$ cat src/rtl/sobel_window_generator.sv
// sobel_window_generator: raster pixel stream to 3x3 neighbourhoods
// two line buffers, two held columns, single registered window slot
module sobel_window_generator #(
  parameter int IMG_WIDTH  = 64,
  parameter int IMG_HEIGHT = 64
) (
  input  logic        clk,
  input  logic        rst_n,
  input  logic        clear,
  input  logic        pix_valid,
  input  logic [7:0]  pix_data,
  output logic        pix_ready,
  input  logic        win_ready,
  output logic        win_valid,
  output logic [71:0] pixels_3x3,
  output logic        win_last,
  output logic        frame_done,
  output logic        busy
);

  localparam int CW = $clog2(IMG_WIDTH);
  localparam int RW = $clog2(IMG_HEIGHT);
  localparam logic [CW-1:0] COL_MAX = CW'(IMG_WIDTH - 1);
  localparam logic [RW-1:0] ROW_MAX = RW'(IMG_HEIGHT - 1);
  localparam logic [CW-1:0] COL_TWO = CW'(2);
  localparam logic [RW-1:0] ROW_TWO = RW'(2);

  logic [CW-1:0] col_q, col_d;
  logic [RW-1:0] row_q, row_d;
  logic          win_valid_q, win_valid_d;
  logic          win_last_q, win_last_d;
  logic          frame_done_q, frame_done_d;
  logic          busy_q, busy_d;
  logic [71:0]   pixels_q, pixels_d;

  logic [7:0]    lb0_q [IMG_WIDTH];
  logic [7:0]    lb1_q [IMG_WIDTH];

  // Columns col-2 and col-1 as {row-2, row-1, row}; the new column
  // completes the 3x3 array straight into the output register.
  logic [23:0]   sa0_q, sa0_d;
  logic [23:0]   sa1_q, sa1_d;

  logic          accept;
  logic          handshake;
  logic          interior;
  logic [23:0]   new_col;

  // Handshake, counters, window formation and frame status
  always_comb begin
    pix_ready = !win_valid_q || win_ready;
    accept    = pix_valid && pix_ready;
    handshake = win_valid_q && win_ready;
    interior  = (row_q >= ROW_TWO) && (col_q >= COL_TWO);
    new_col   = {lb1_q[col_q], lb0_q[col_q], pix_data};

    col_d        = col_q;
    row_d        = row_q;
    sa0_d        = sa0_q;
    sa1_d        = sa1_q;
    win_valid_d  = win_valid_q;
    win_last_d   = win_last_q;
    pixels_d     = pixels_q;
    frame_done_d = handshake && win_last_q;
    busy_d       = busy_q;

    if (handshake) begin
      win_valid_d = 1'b0;
      win_last_d  = 1'b0;
    end
    if (frame_done_d) begin
      busy_d = 1'b0;
    end

    if (accept) begin
      busy_d = 1'b1;
      sa0_d  = sa1_q;
      sa1_d  = new_col;
      if (col_q == COL_MAX) begin
        col_d = '0;
        if (row_q == ROW_MAX) begin
          row_d = '0;
        end else begin
          row_d = row_q + 1'b1;
        end
      end else begin
        col_d = col_q + 1'b1;
      end
      if (interior) begin
        win_valid_d = 1'b1;
        win_last_d  = (row_q == ROW_MAX) && (col_q == COL_MAX);
        pixels_d    = {sa0_q[23:16], sa1_q[23:16], new_col[23:16],
                       sa0_q[15:8],  sa1_q[15:8],  new_col[15:8],
                       sa0_q[7:0],   sa1_q[7:0],   new_col[7:0]};
      end
    end

    if (clear) begin
      col_d        = '0;
      row_d        = '0;
      win_valid_d  = 1'b0;
      win_last_d   = 1'b0;
      frame_done_d = 1'b0;
      busy_d       = 1'b0;
      pixels_d     = '0;
    end
  end

  // Control and output registers with synchronous reset
  always_ff @(posedge clk) begin
    if (!rst_n) begin
      col_q        <= '0;
      row_q        <= '0;
      win_valid_q  <= 1'b0;
      win_last_q   <= 1'b0;
      frame_done_q <= 1'b0;
      busy_q       <= 1'b0;
      pixels_q     <= '0;
    end else begin
      col_q        <= col_d;
      row_q        <= row_d;
      win_valid_q  <= win_valid_d;
      win_last_q   <= win_last_d;
      frame_done_q <= frame_done_d;
      busy_q       <= busy_d;
      pixels_q     <= pixels_d;
    end
  end

  // Shift columns hold pure data; stale columns are masked by col>=2
  always_ff @(posedge clk) begin
    sa0_q <= sa0_d;
    sa1_q <= sa1_d;
  end

  // Line buffers: lb0 holds row-1, lb1 holds row-2 at each column
  always_ff @(posedge clk) begin
    if (accept) begin
      lb1_q[col_q] <= lb0_q[col_q];
      lb0_q[col_q] <= pix_data;
    end
  end

  assign win_valid  = win_valid_q;
  assign win_last   = win_last_q;
  assign pixels_3x3 = pixels_q;
  assign frame_done = frame_done_q;
  assign busy       = busy_q;

endmodule

$ cat config.mk
export PLATFORM = ihp-sg13g2
export DESIGN_NAME = sobel_window_generator
export DESIGN_NICKNAME = d
export VERILOG_FILES = /design/src/rtl/sobel_window_generator.sv
export SDC_FILE = /design/constraint.sdc
export NUM_CORES = 1
export LEC_CHECK = 0
export BUFFER_PORTS_ARGS = -buffer_cell sg13g2_buf_2
export CORE_AREA = 22 22 467 470
export DETAILED_ROUTE_END_ITERATION = 7
export DIE_AREA = 0 0 489 492
export PLACE_DENSITY = 0.67
export SLEW_MARGIN = 5
export SYNTH_ARGS = -nofsm -noshare
export SYNTH_HDL_FRONTEND = slang
export SYNTH_SLANG_ARGS = --single-unit
$ cat constraint.sdc
create_clock -name clk -period 1.75 [get_ports clk]
set_input_delay 0 -clock clk [delete_from_list [all_inputs] [get_ports clk]]
set_output_delay 0 -clock clk [all_outputs]
set_load 0.02 [all_outputs]
Yosys cells after proc, flatten, opt, wreduce, memory -nomap -nowiden --
Memories as Yosys holds them, arrays and structs flattened. A register that Yosys moved wholly into a read port is not among the register bits. Index checks and enable logic that the tools add are counted.
Operators by class: add/sub/neg operators 2, magnitude comparators 2, eq/ne operators 2, multiplexer cells 16, bitwise operators 1, reduce and logical (&&, ||, !) cells 11
Operators by type and width (count):
- 2-to-1 mux 6 bit | 6
- adder 6 x 1 -> 6 bit, second input constant | 2
- == test 6 bit, second input constant | 2
- greater-or-equal comparator 6 x 2 -> 1 bit, second input constant | 2
- 2-to-1 mux 1 bit | 10
- logical AND 1 bit | 5
- AND reduction 2 bit | 2
- nonzero test 2 bit | 1
- OR reduction 2 bit | 1
- logical NOT 1 bit | 1
- logical OR 1 bit | 1
- inverter 1 bit | 1
Word-level totals: register bits after elaboration 136, bits in writable memories 1024, input port bits 13, memories 2
Memory list:
- lb0_q | depth 64, width 8, rd ports 1, clocked after Yosys merged registers in 1, write ports 1, RTL line 36 | logic [7:0] lb0_q [IMG_WIDTH];
- lb1_q | depth 64, width 8, rd ports 1, clocked after Yosys merged registers in 1, write ports 1, RTL line 37 | logic [7:0] lb1_q [IMG_WIDTH];

Logic depth before layout (Yosys ltp) --
Gate-level depths: netlist (run 1).
depth after elaboration 5, depth in mapped cells 13

Worst setup path before layout (run 1) --
Ideal clock, no wire load.
kind register -> register, start point register (tool-made name), end point memory lb1_q[0][6], setup time 0.122 ns, arrival 1.361 ns, slack 0.267 ns, stages on the path, launching flop included 12, clock period less this slack 1.483 ns, cell sequence dfrbpq_1 -> buf_8 -> buf_16 -> buf_8 -> mux4_1 -> a22oi_1 -> a21oi_1 -> or4_1 -> buf_4 -> buf_8 -> buf_8 -> mux2_1
RTL lines (RTL line):
- end, declared | 37

==> results by group, run 1 <==
Detailed routing
  • Wirelength per Cell: 36.0 µm
  • Post-route DRC violation count: 0
  • Vias per cell: ~6
  • Pre-antenna DRT Iters: 5
  • Routed WL: 213000 µm
  • Iter 0 DRT Violations: between 1500 and 2000
  • DRT antenna net count: 0
  • Routed vias: 35312

Setup path
  • Crit-path cells: buf_8, buf_8, buf_16, mux4_1, mux2_1, a22oi_1, a21oi_2, nor2_2, buf_8, buf_16, a21oi_2
  • CP Launch Type: register
  • Crit Path Max Fanout: 8
  • WP data required: roughly 2.0 ns
  • Slowest CP cell: mux4_1
  • R2R setup slack: -0.23 ns
  • Slowest Stage Delay on Critical Path: 0.27 ns
  • Critical path class: reg2reg
  • Critical path's most frequent cell: buf_8
  • Worst setup endpoint: lb1_q[63][1]$_DFFE_PP_
  • Crit. End Element: register
  • R2R Path End: lb1_q[63][1]$_DFFE_PP_
  • Worst R2R Path Depth: 11
  • CP arrival: around 2.3 ns

Clock network
  • Clock Tree Root: buf_16
  • Clock transition at path regs: 0.03 ns
  • Clock sink total: 1166
  • Worst-skew pair later-pin latency: 0.42 ns
  • H-tree level count: 5
  • CTS tree: done
  • Clk buf depth: 4
  • TritonCTS Buffers: 195

Power
  • Peak supply drop: 32300 µV
  • Cell Pwr Density: 536 nW/µm²
  • P_leak: 5660 nW

Run status
  • Status: complete, but fails checks
  • Violated checks: max-fanout violations, negative setup slack

Min path
  • Hold Path Class: in2reg
  • Startpoint of the worst hold path: pix_data[0]

Finish
  • Most frequent cells in the layout: tiehi, dfrbpq_1, mux2_1
  • Fin nets: 5908
  • Final core occ: 62.3%
  • P&R area growth vs syn: 23.4%
  • Fraction of final layout cells sized beyond drive strength 1: 15.3%
  • Diode count: 0
  • Cell area after layout: 124000 µm²
  • Commonest non-fill, non-tap cell in the layout: tiehi
  • Final-layout fill cell count: roughly 9100

GRT
  • Largest net degree at the start of global routing: 17
  • GRT Total Usage: 11.2%
  • First-pass GRT wire length: 306000 µm
  • Antenna violations before repair: 1
  • Grt ovf: 0
  • Number of global-route vias before repair: 37469

Place
  • GPL Wtd Cong: 0.478
  • Placed wire-length estimate: ~160000 µm
  • Port bufs: about 90
  • Post-DP Area: 111000 µm²
  • Post-placement setup slack: -0.455 ns

Timing
  • Worst slew margin: 82.8%
  • Min cycle time layout: 1.98 ns
  • Final number of hold-violating endpoints: 0
  • Worst hold slack: 0.0856 ns
  • Worst-margin pin slew: 0.431 ns
  • Max-fanout violation count: 1
  • Max-slew violations: 0
  • Clock Skews: 0.0144 ns
  • Final period utilization: 113%
  • Worst setup margin: -0.232 ns
  • Max Fclk: 0.505 GHz
  • Final setup fails: 547
  • RSZ-0062 raised after global routing: true
  • TNS Setup: -66.11 ns

Yosys
  • Sequential share of the synthesized area: 57.0%
  • Synth warn: 1
  • Syn Std Cell Area: between 100000 and 150000 µm²
  • Top FF cell, synth: dfrbpq_1
  • Yosys cell types: 40
  • Syn Area/Cell: 24.8 µm²
  • Post-synthesis cell count: 4044
  • Synth Register Bits: 1166

Floorplan
  • Initial Util: 50.5%
  • Area of the core: 198000 µm²
  • Tapcell Cnt: 0
  • # IOs: 90
  • Die H: 492 µm
  • Row count: 118
  • Die W: approximately 500 µm
  • DIE AREA: 241000 µm²

Flow run
  • Max-cap viol count: 0
## flip-flops by register name, summed over array words and instances (netlist names), named ones only
signal,count
win_valid,1
frame_done,1
sa0_q,24
row_q,6
sa1_q,24
lb0_q,512
pixels_3x3,72
col_q,6
win_last,1
lb1_q,512
busy,1
## cell type report
cell class	count	area [µm²]	share of cell area (%)
flip-flops and latches	1166	57100	46.2
multi-input cells	2385	35900	29.1
repair buffers	970	12500	10.1
clock buffers	209	9480	7.67
tie cells	1166	8460	6.85
inverters	11	68.9	0.0558
clock inverters	1	7.26	0.00587
## synth_stat cells (6+ instances only)
cell      count  area share, %
a21oi_1     381            3.5
a221oi_1     10           0.14
a22oi_1      31           0.34
buf_1       113           0.82
buf_16       37            1.7
buf_2       109           0.99
buf_4       135            2.0
buf_8        87            2.0
dfrbpq_1   1166             57
inv_1         8          0.043
mux2_1      779             14
mux4_1      259            9.9
nand2_1     211            1.5
nand2b_1     45           0.41
nand3_1      18           0.16
nand4_1      10           0.11
nor2_1      406            2.9
nor2b_1      29           0.26
nor3_1       28           0.25
nor4_1       11           0.12
o21ai_1     107           0.97
or2_1        14           0.13
xor2_1        6          0.087
## timing repair
action	in CTS	in global routing
endpoints found under the setup margin	607	697
setup buffers	35	16
pin swaps	32	18
resized for setup	197	63
hold buffers	11	0
hold endpoints to repair	95	0
## routing by layer
layer,global-route usage (%),vias up,share of wire [%],wire length [µm]
Metal1,-,18109,-,-
Metal3,18.3,754,45,95400
Metal5,0.0451,-,0.13,280
Metal4,0.681,15,4.0,8540
Metal2,26.6,16434,51,109000
## power by group
part | internal, W | switching, W | total, W
clock | 0.0174 | 0.00843 | 0.0258
sequential | 0.0368 | 0.000257 | 0.0371
combinational | 0.00164 | 0.00170 | 0.00334
total | 0.0559 | 0.0104 | 0.0662
## stage by stage
step	total power, W	instances
2_1_floorplan	0.0394	5209
3_3_place_gp	0.0401	5644
3_5_place_dp	0.0401	5644
4_1_cts	0.0661	5897
5_1_grt	0.0676	5908
6_report	0.0662	5908
## logic make-up after synthesis
| family | after synthesis | synth area share [%] |
|---|---|---|
| AOI/OAI and AO/OA | 534 | 4.97 |
| xor gates and xnor gates | 10 | 0.145 |
| buffers and inverters | 492 | 7.56 |
| DFF | 1166 | 57.0 |
| muxes | 1038 | 24.0 |
| other | 1 | 0.00725 |
| and+or+nand+nor | 803 | 6.31 |
## critical path, delay by kind of cell (launching register included)
| family | cells | cell delay (ns) |
|---|---|---|
| multiplexers | 2 | 0.41 |
| AO/OA/AOI/OAI | 3 | 0.49 |
| buffers and inverters | 5 | 0.54 |
| AND/OR/NAND/NOR | 1 | 0.17 |
| flip-flops | 1 | 0.21 |
## worst min-delay path by stage
stage	slack [ns]	cells after the start	endpoint
after floorplan	0.1	2	frame_done$_SDFF_PP0_
after global placement	0.18	3	frame_done$_SDFF_PP0_
after detailed placement	0.18	3	frame_done$_SDFF_PP0_
after CTS	0.006	4	frame_done$_SDFF_PP0_
after global routing	0.03	4	frame_done$_SDFF_PP0_
final	0.09	3	lb0_q[35][0]$_DFFE_PP_
No activity file was read; power rests on OpenSTA's default activity.
==> run 2, diff against run 1 <==
- CORE_AREA: 22 22 467 470 -> 22 22 596 370
- DIE_AREA: 0 0 489 492 -> 0 0 618 392
- GPL_TIMING_DRIVEN: not set -> 1
==> run 2 against run 1 <==
Against the previous run: the flow still finishes with violations (max-fanout violations, negative setup slack); global-route usage up 0.46 points; routed wire length increased by 5.0%; clock-buffer cell count is the same; sequential share of layout area shrank 0.69 points; clock power is essentially flat; cell area increased by 1.5%; fmax fell by 3.6%; total power rose by 1.0%; final cell count is 1.2% higher; clock skew up 0.0096 ns; critical path type unchanged; largest cell class unchanged; largest power group unchanged.
==> results by group, run 2 (same netlist as run 1, synthesis figures left out) <==
Finish
  • Fraction of final layout cells sized beyond drive strength 1: 16.1% (+0.84 points)
  • P&R area growth vs syn: 25.2%
  • Finished Layout Cells: 5979 (+1.2%)
  • Most frequent cells in the layout: tiehi, dfrbpq_1, mux2_1
  • Diode count: 0 (unchanged)
  • Commonest non-fill, non-tap cell in the layout: tiehi
  • Fin nets: 5979 (+1.2%)

Clock network
  • TritonCTS Buffers: 195 (unchanged)
  • Clock Tree Root: buf_16
  • Worst-skew pair later-pin latency: 0.43 ns (about the same)
  • Clock transition at path regs: 0.02 ns (about the same)
  • CTS tree: done
  • H-tree level count: 5 (unchanged)
  • Clock sink total: 1166 (unchanged)
  • Clk buf depth: 4 (unchanged)

Floorplan
  • Row count: 91 (-23%)
  • Die H: 392 µm (-20%)
  • Area of the core: 197000 µm² (-0.48%)
  • Initial Util: 50.8% (+0.24 points)
  • Tapcell Cnt: 0 (unchanged)
  • DIE AREA: 242000 µm² (+0.69%)
  • Die W: 618 µm (+26%)
  • # IOs: 90 (unchanged)

Timing
  • Max-fanout violation count: 1 (unchanged)
  • Worst setup margin: -0.306 ns (-0.0746 ns)
  • Worst-margin pin slew: 0.452 ns (+0.0210 ns)
  • Max Fclk: 0.486 GHz (-3.6%)
  • Final period utilization: 117% (+4.3 points)
  • RSZ-0062 raised after global routing: true
  • Max-slew violations: 0 (unchanged)
  • Min cycle time layout: 2.06 ns (+0.0746 ns)
  • Final number of hold-violating endpoints: 0 (unchanged)
  • Final setup fails: 566 (+3.5%)
  • TNS Setup: -93.76 ns (-27.65 ns)
  • Clock Skews: 0.0241 ns (+0.00962 ns)
  • Worst slew margin: 82.0% (-0.84 points)

Power
  • Reg power frac: 55.5% (-0.5 points)
  • Clk network pwr share: 38.7% (-0.3 points)
  • Internal power: 0.0562 W (+0.63%)
  • Combinational share of power: 5.8% (+0.8 points)
  • P_leak: 5540 nW (-2.0%)
  • Peak supply drop: 13300 µV (-59%)
  • P_sw: 0.0107 W (+3.0%)
  • Sw Ratio: 16.0% (+0.31 points)
  • Cell Pwr Density: 533 nW/µm² (-0.50%)

Detailed routing
  • Post-route DRC violation count: 0 (unchanged)
  • Vias per cell: 5.90 (-1.3%)
  • DRT antenna net count: 0 (unchanged)
  • Wirelength per Cell: 37.4 µm (+3.8%)
  • Iter 0 DRT Violations: 1508 (-18%)
  • Pre-antenna DRT Iters: 4 (-1)
  • Routed vias: 35254 (-0.16%)
  • Routed WL: 224000 µm (+5.0%)

Setup path
  • Crit Path Max Fanout: 8 (unchanged)
  • WP data required: 2.05 ns (+0.02 ns)
  • Critical path class: reg2reg
  • CP Launch Type: register
  • Worst R2R Path Depth: 13 (+2)
  • Crit. End Element: register
  • CP arrival: 2.36 ns (+0.10 ns)

Run status
  • Status: complete, but fails checks
  • Violated checks: max-fanout violations, negative setup slack

Place
  • Port bufs: 89 (unchanged)
  • GPL Wtd Cong: 0.531 (+11%)
  • Post-placement setup slack: -0.833 ns (-0.378 ns)
  • Placed wire-length estimate: 173000 µm (+6.4%)
  • DP Cell Count: 5691 (+0.83%)

GRT
  • Antenna violations before repair: 0 (-1)
  • Number of global-route vias before repair: 38674 (+3.2%)
  • Largest net degree at the start of global routing: 17 (unchanged)
  • GRT Total Usage: 11.7% (+0.46 points)
  • First-pass GRT wire length: 319000 µm (+4.1%)
  • Grt ovf: 0 (unchanged)

Min path
  • WHS Path Cells: 4 (+1)
  • Hold Path Class: in2reg

Flow run
  • Max-cap viol count: 0 (unchanged)
==> run 2: cell type report <==
cell class | count | area [µm²]
tie cells | 1166 | 8460
clock inverters | 1 | 7.26
fillers | 8863 | 71900
repair buffers | 1041 | 14300
inverters | 11 | 68.9
multi-input cells | 2385 | 36000
flip-flops and latches | 1166 | 57100
clock buffers | 209 | 9480
==> run 2: final timing paths <==
path | from | endpoint | slack, ns
max | register | lb1_q[12][4]$_DFFE_PP_ | -0.31
min | win_ready | frame_done$_SDFF_PP0_ | 0.15
max reg2reg | register | lb1_q[12][4]$_DFFE_PP_ | -0.31
min reg2reg | lb1_q[35][3]$_DFFE_PP_ | lb1_q[35][3]$_DFFE_PP_ | 0.28
==> run 2: per-layer routing <==
layer	routed length [µm]	GRT usage [%]	share of wire, %	vias to the layer above
Metal2	101000	23.5	45	16499
Metal5	1930	0.325	0.86	-
Metal1	-	-	-	18210
Metal3	117000	22.6	52	499
Metal4	3840	0.225	1.7	46
==> run 2: critical path, cell delays in order, from the launching register on <==
cell,delay (ns)
dfrbpq_2,0.21
buf_8,0.10
buf_8,0.11
buf_8,0.11
mux4_1,0.26
a22oi_1,0.10
nand3_1,0.19
buf_4,0.14
a22oi_1,0.11
buf_2,0.13
nand2b_2,0.12
buf_8,0.14
buf_2,0.09
mux2_1,0.12
==> run 2: through the flow <==
step	hold WS, ns	util, %	total power (W)	instance area (µm²)
3_3_place_gp	0.188	56.9	0.0403	112000
6_report	0.146	63.6	0.0669	125000
5_1_grt	0.0885	63.6	0.0681	125000
2_1_floorplan	0.0978	-	0.0394	109000
4_1_cts	0.0690	63.0	0.0666	124000
3_5_place_dp	0.192	56.9	0.0404	112000
==> run 2: what timing repair did <==
| item | in CTS | in global routing |
|---|---|---|
| hold endpoints to repair | 126 | 0 |
| hold buffers | 13 | 0 |
| endpoints found under the setup margin | 563 | 689 |
| gates resized for setup | 238 | 94 |
| setup buffers | 49 | 27 |
| pin swaps | 30 | 25 |
==> run 2: power by group through the flow <==
stage | Sequential (W) | Clock (W) | Combinational (W)
4_1_cts | 0.0371 | 0.0259 | 0.00351
3_5_place_dp | 0.0374 | 0 | 0.00298
6_report | 0.0371 | 0.0259 | 0.00387
5_1_grt | 0.0371 | 0.0269 | 0.00409
3_3_place_gp | 0.0374 | 0 | 0.00295
2_1_floorplan | 0.0373 | 0 | 0.00209
==> run 3, diff against run 2 <==
--- a/config.mk
+++ b/config.mk
@@ -7,8 +7,9 @@
 export LEC_CHECK = 0
+export ABC_AREA = 1
 export BUFFER_PORTS_ARGS = -buffer_cell sg13g2_buf_2
-export CORE_AREA = 22 22 596 370
+export CORE_AREA = 22 22 616 382
 export DETAILED_ROUTE_END_ITERATION = 7
-export DIE_AREA = 0 0 618 392
+export DIE_AREA = 0 0 638 404
 export GPL_TIMING_DRIVEN = 1
-export PLACE_DENSITY = 0.67
+export PLACE_DENSITY = 0.66
 export SLEW_MARGIN = 5
--- a/constraint.sdc
+++ b/constraint.sdc
@@ -3,2 +3,2 @@
 set_output_delay 0 -clock clk [all_outputs]
-set_load 0.02 [all_outputs]
+set_load 0.005 [all_outputs]
==> run 3 against run 2 <==
Against the previous run: the run still ends with max-fanout violations, negative setup slack unresolved; synthesized area grew 5.2%; hold slack improved by 0.0030 ns; sequential power shrank 1%; largest cell class unchanged; highest routed layer unchanged.
==> results by group, run 3 <==
Power
  • Combinational share of power: 5.9% (about the same)
  • Reg power frac: 55.0% (-0.5 points)
  • Clk network pwr share: 39.1% (+0.4 points)
  • Sw Ratio: 16.6% (+0.63 points)
  • Internal power: 0.0554 W (-1.4%)
  • Cell Pwr Density: 498 nW/µm² (-6.7%)
  • Overall power: 0.0665 W (-0.62%)
  • Peak supply drop: 31600 µV (+140%)
  • P_leak: 5870 nW (+5.9%)
  • P_sw: 0.0111 W (+3.3%)

Timing
  • TNS Setup: -73.09 ns (+20.67 ns)
  • Max-fanout violation count: 1 (unchanged)
  • Worst setup margin: -0.277 ns (+0.0292 ns)
  • Worst slew margin: 79.6% (-2.3 points)
  • Max Fclk: 0.493 GHz (+1.4%)
  • Max-slew violations: 0 (unchanged)
  • Min cycle time layout: 2.03 ns (-0.0292 ns)
  • Final period utilization: 116% (-1.7 points)
  • Final number of hold-violating endpoints: 0 (unchanged)
  • Final setup fails: 550 (-2.8%)
  • RSZ-0062 raised after global routing: true
  • Worst-margin pin slew: 0.510 ns (+0.0587 ns)
  • Clock Skews: 0.0297 ns (+0.00568 ns)

Floorplan
  • Tapcell Cnt: 0 (unchanged)
  • Area of the core: 213000 µm² (+8.1%)
  • DIE AREA: 258000 µm² (+6.4%)
  • Initial Util: 49.4% (-1.3 points)
  • Row count: 95 (+4.4%)
  • # IOs: 90 (unchanged)
  • Die W: 638 µm (+3.2%)
  • Die H: 404 µm (+3.1%)

Finish
  • Diode count: 0 (unchanged)
  • Most frequent cells in the layout: nand2_1, tiehi, dfrbpq_1
  • Cell area after layout: 134000 µm² (+6.6%)
  • Final-layout fill cell count: 10838 (+22%)
  • P&R area growth vs syn: 26.8%
  • Final core occ: 62.7% (-0.89 points)
  • Fraction of final layout cells sized beyond drive strength 1: 12.1% (-4.0 points)
  • Fin nets: 9043 (+51%)
  • Commonest non-fill, non-tap cell in the layout: nand2_1

Yosys
  • Synth warn: 1 (unchanged)
  • Most common cell in the netlist: nand2_1
  • Syn Std Cell Area: 105000 µm² (+5.2%)
  • Top FF cell, synth: dfrbpq_1
  • Top cells by area, synth: dfrbpq_1, nand2_1, a21oi_1
  • Synth Register Bits: 1166 (unchanged)
  • Commonest cells in the netlist: nand2_1, dfrbpq_1, a21oi_1
  • Syn Area/Cell: 15.2 µm² (-39%)
  • Yosys top cell by area: dfrbpq_1
  • Sequential share of the synthesized area: 54.2% (-2.8 points)
  • Share of Yosys cell area claimed by the top area cell type: 54.2% (-2.8 points)
  • Post-synthesis cell count: 6934 (+71%)
  • Yosys cell types: 22 (-45%)

Detailed routing
  • Wirelength per Cell: 28.5 µm (-24%)
  • Metal3 WL: 137000 µm (+18%)
  • DRT antenna net count: 0 (unchanged)
  • Routed WL: 258000 µm (+15%)
  • Iter 0 DRT Violations: 2347 (+56%)
  • Pre-antenna DRT Iters: 5 (+1)
  • WL Metal2: 113000 µm (+12%)
  • Post-route DRC violation count: 0 (unchanged)
  • Metal4 WL post-DR: 7300 µm (+90%)
  • Routed vias: 50331 (+43%)
  • Vias per cell: 5.57 (-5.6%)

Setup path
  • WP data required: 2.05 ns (about the same)
  • CP Launch Type: register
  • CP arrival: 2.32 ns (-0.04 ns)
  • Crit. End Element: register
  • Critical path class: reg2reg
  • Crit Path Max Fanout: 8 (unchanged)

Flow run
  • Max-cap viol count: 0 (unchanged)

Place
  • Post-DP Area: 120000 µm² (+7.1%)
  • Placed wire-length estimate: 198000 µm (+15%)
  • Port bufs: 89 (unchanged)
  • Post-placement setup slack: -0.511 ns (+0.322 ns)
  • GPL Wtd Cong: 0.488 (-8.1%)

Clock network
  • Worst-skew pair later-pin latency: 0.44 ns (about the same)
  • Clock Tree Root: buf_16
  • Clock transition at path regs: 0.03 ns (about the same)
  • TritonCTS Buffers: 195 (unchanged)
  • H-tree level count: 5 (unchanged)
  • Clock sink total: 1166 (unchanged)
  • CTS tree: done
  • Clk buf depth: 4 (unchanged)

GRT
  • Antenna violations before repair: 0 (unchanged)
  • First-pass GRT wire length: 380000 µm (+19%)
  • Largest net degree at the start of global routing: 17 (unchanged)
  • GRT Total Usage: 12.5% (+0.86 points)
  • Number of global-route vias before repair: 51845 (+34%)
  • Grt ovf: 0 (unchanged)

Run status
  • Violated checks: max-fanout violations, negative setup slack
  • Status: complete, but fails checks

Min path
  • Hold Path Class: in2reg
-- run 3: cell families (layout without fill, tap and decap cells) --
| kind of cell | after synthesis | after routing | synth area share (%) |
|---|---|---|---|
| AO/OA/AOI/OAI | 1160 | 1160 | 9.99 |
| flip-flops | 1166 | 1166 | 54.2 |
| AND/OR/NAND/NOR | 3596 | 3596 | 26.6 |
| other | 1 | 1166 | 0.00689 |
| buffers and inverters | 1004 | 1948 | 9.12 |
| multiplexers | 7 | 7 | 0.121 |
-- run 3: worst paths after layout --
kind | startpoint | endpoint | slack [ns] | depth (start not counted)
max reg2reg | register | lb1_q[25][4]$_DFFE_PP_ | -0.28 | 17
min | pix_data[4] | lb0_q[41][4]$_DFFE_PP_ | 0.15 | 4
min reg2reg | pixels_3x3[70]$_SDFFE_PP0P_ | pixels_3x3[70]$_SDFFE_PP0P_ | 0.28 | 2
max | register | lb1_q[25][4]$_DFFE_PP_ | -0.28 | 17
-- run 3: critical path: stages (launching register included) --
cell      delay (ns)
dfrbpq_2        0.24
buf_8           0.12
buf_16          0.09
buf_16          0.08
buf_8           0.07
nand2_1         0.05
o21ai_1         0.04
nand2_1         0.06
nand3_1         0.08
nand3_1         0.26
nand3_1         0.15
nand2_1         0.10
nand2_2         0.06
nand2_2         0.11
buf_2           0.11
buf_8           0.10
buf_8           0.09
a21oi_1         0.08
-- run 3: area by class of cell --
cell class / instances / area (µm²) / area share [%]
sequential: 1166 / 57100 / 42.7
multi-input combinational: 4763 / 39300 / 29.4
timing repair buffer: 1338 / 17100 / 12.8
clock buffer: 209 / 9480 / 7.09
tie: 1166 / 8460 / 6.33
inverter: 400 / 2210 / 1.66
clock inverter: 1 / 7.26 / 0.00543
-- run 3: power by group through the flow --
stage / logic [W] / clock network, W / registers [W]
after floorplan: 0.00182 / 0 / 0.0368
after global placement: 0.00309 / 0 / 0.0368
after detailed placement: 0.00313 / 0 / 0.0368
after CTS: 0.00335 / 0.0260 / 0.0366
after global routing: 0.00423 / 0.0270 / 0.0366
final: 0.00392 / 0.0260 / 0.0366
-- run 3: through the flow --
stage                     hold WS, ns  instances
after CTS                      0.0387       9010
after global placement          0.199       8770
after floorplan                0.0546       8099
after detailed placement        0.208       8776
after global routing           0.0685       9043
final                           0.148       9043
-- run 3: layer usage --
layer	vias to the layer above	share of wire [%]	global-route usage [%]
Metal1	26193	-	-
Metal2	22986	44	25.1
Metal3	1120	53	24.8
Metal4	32	2.8	0.181
Metal5	-	0.16	0.0364
-- run 3: timing repair --
action | 4_1_cts | 5_1_grt
gates resized for setup | 147 | 279
setup buffers | 11 | 37
endpoints found under the setup margin | 553 | 740
hold buffers | 13 | 0
pin swaps | 42 | 102
hold endpoints to repair | 109 | 0
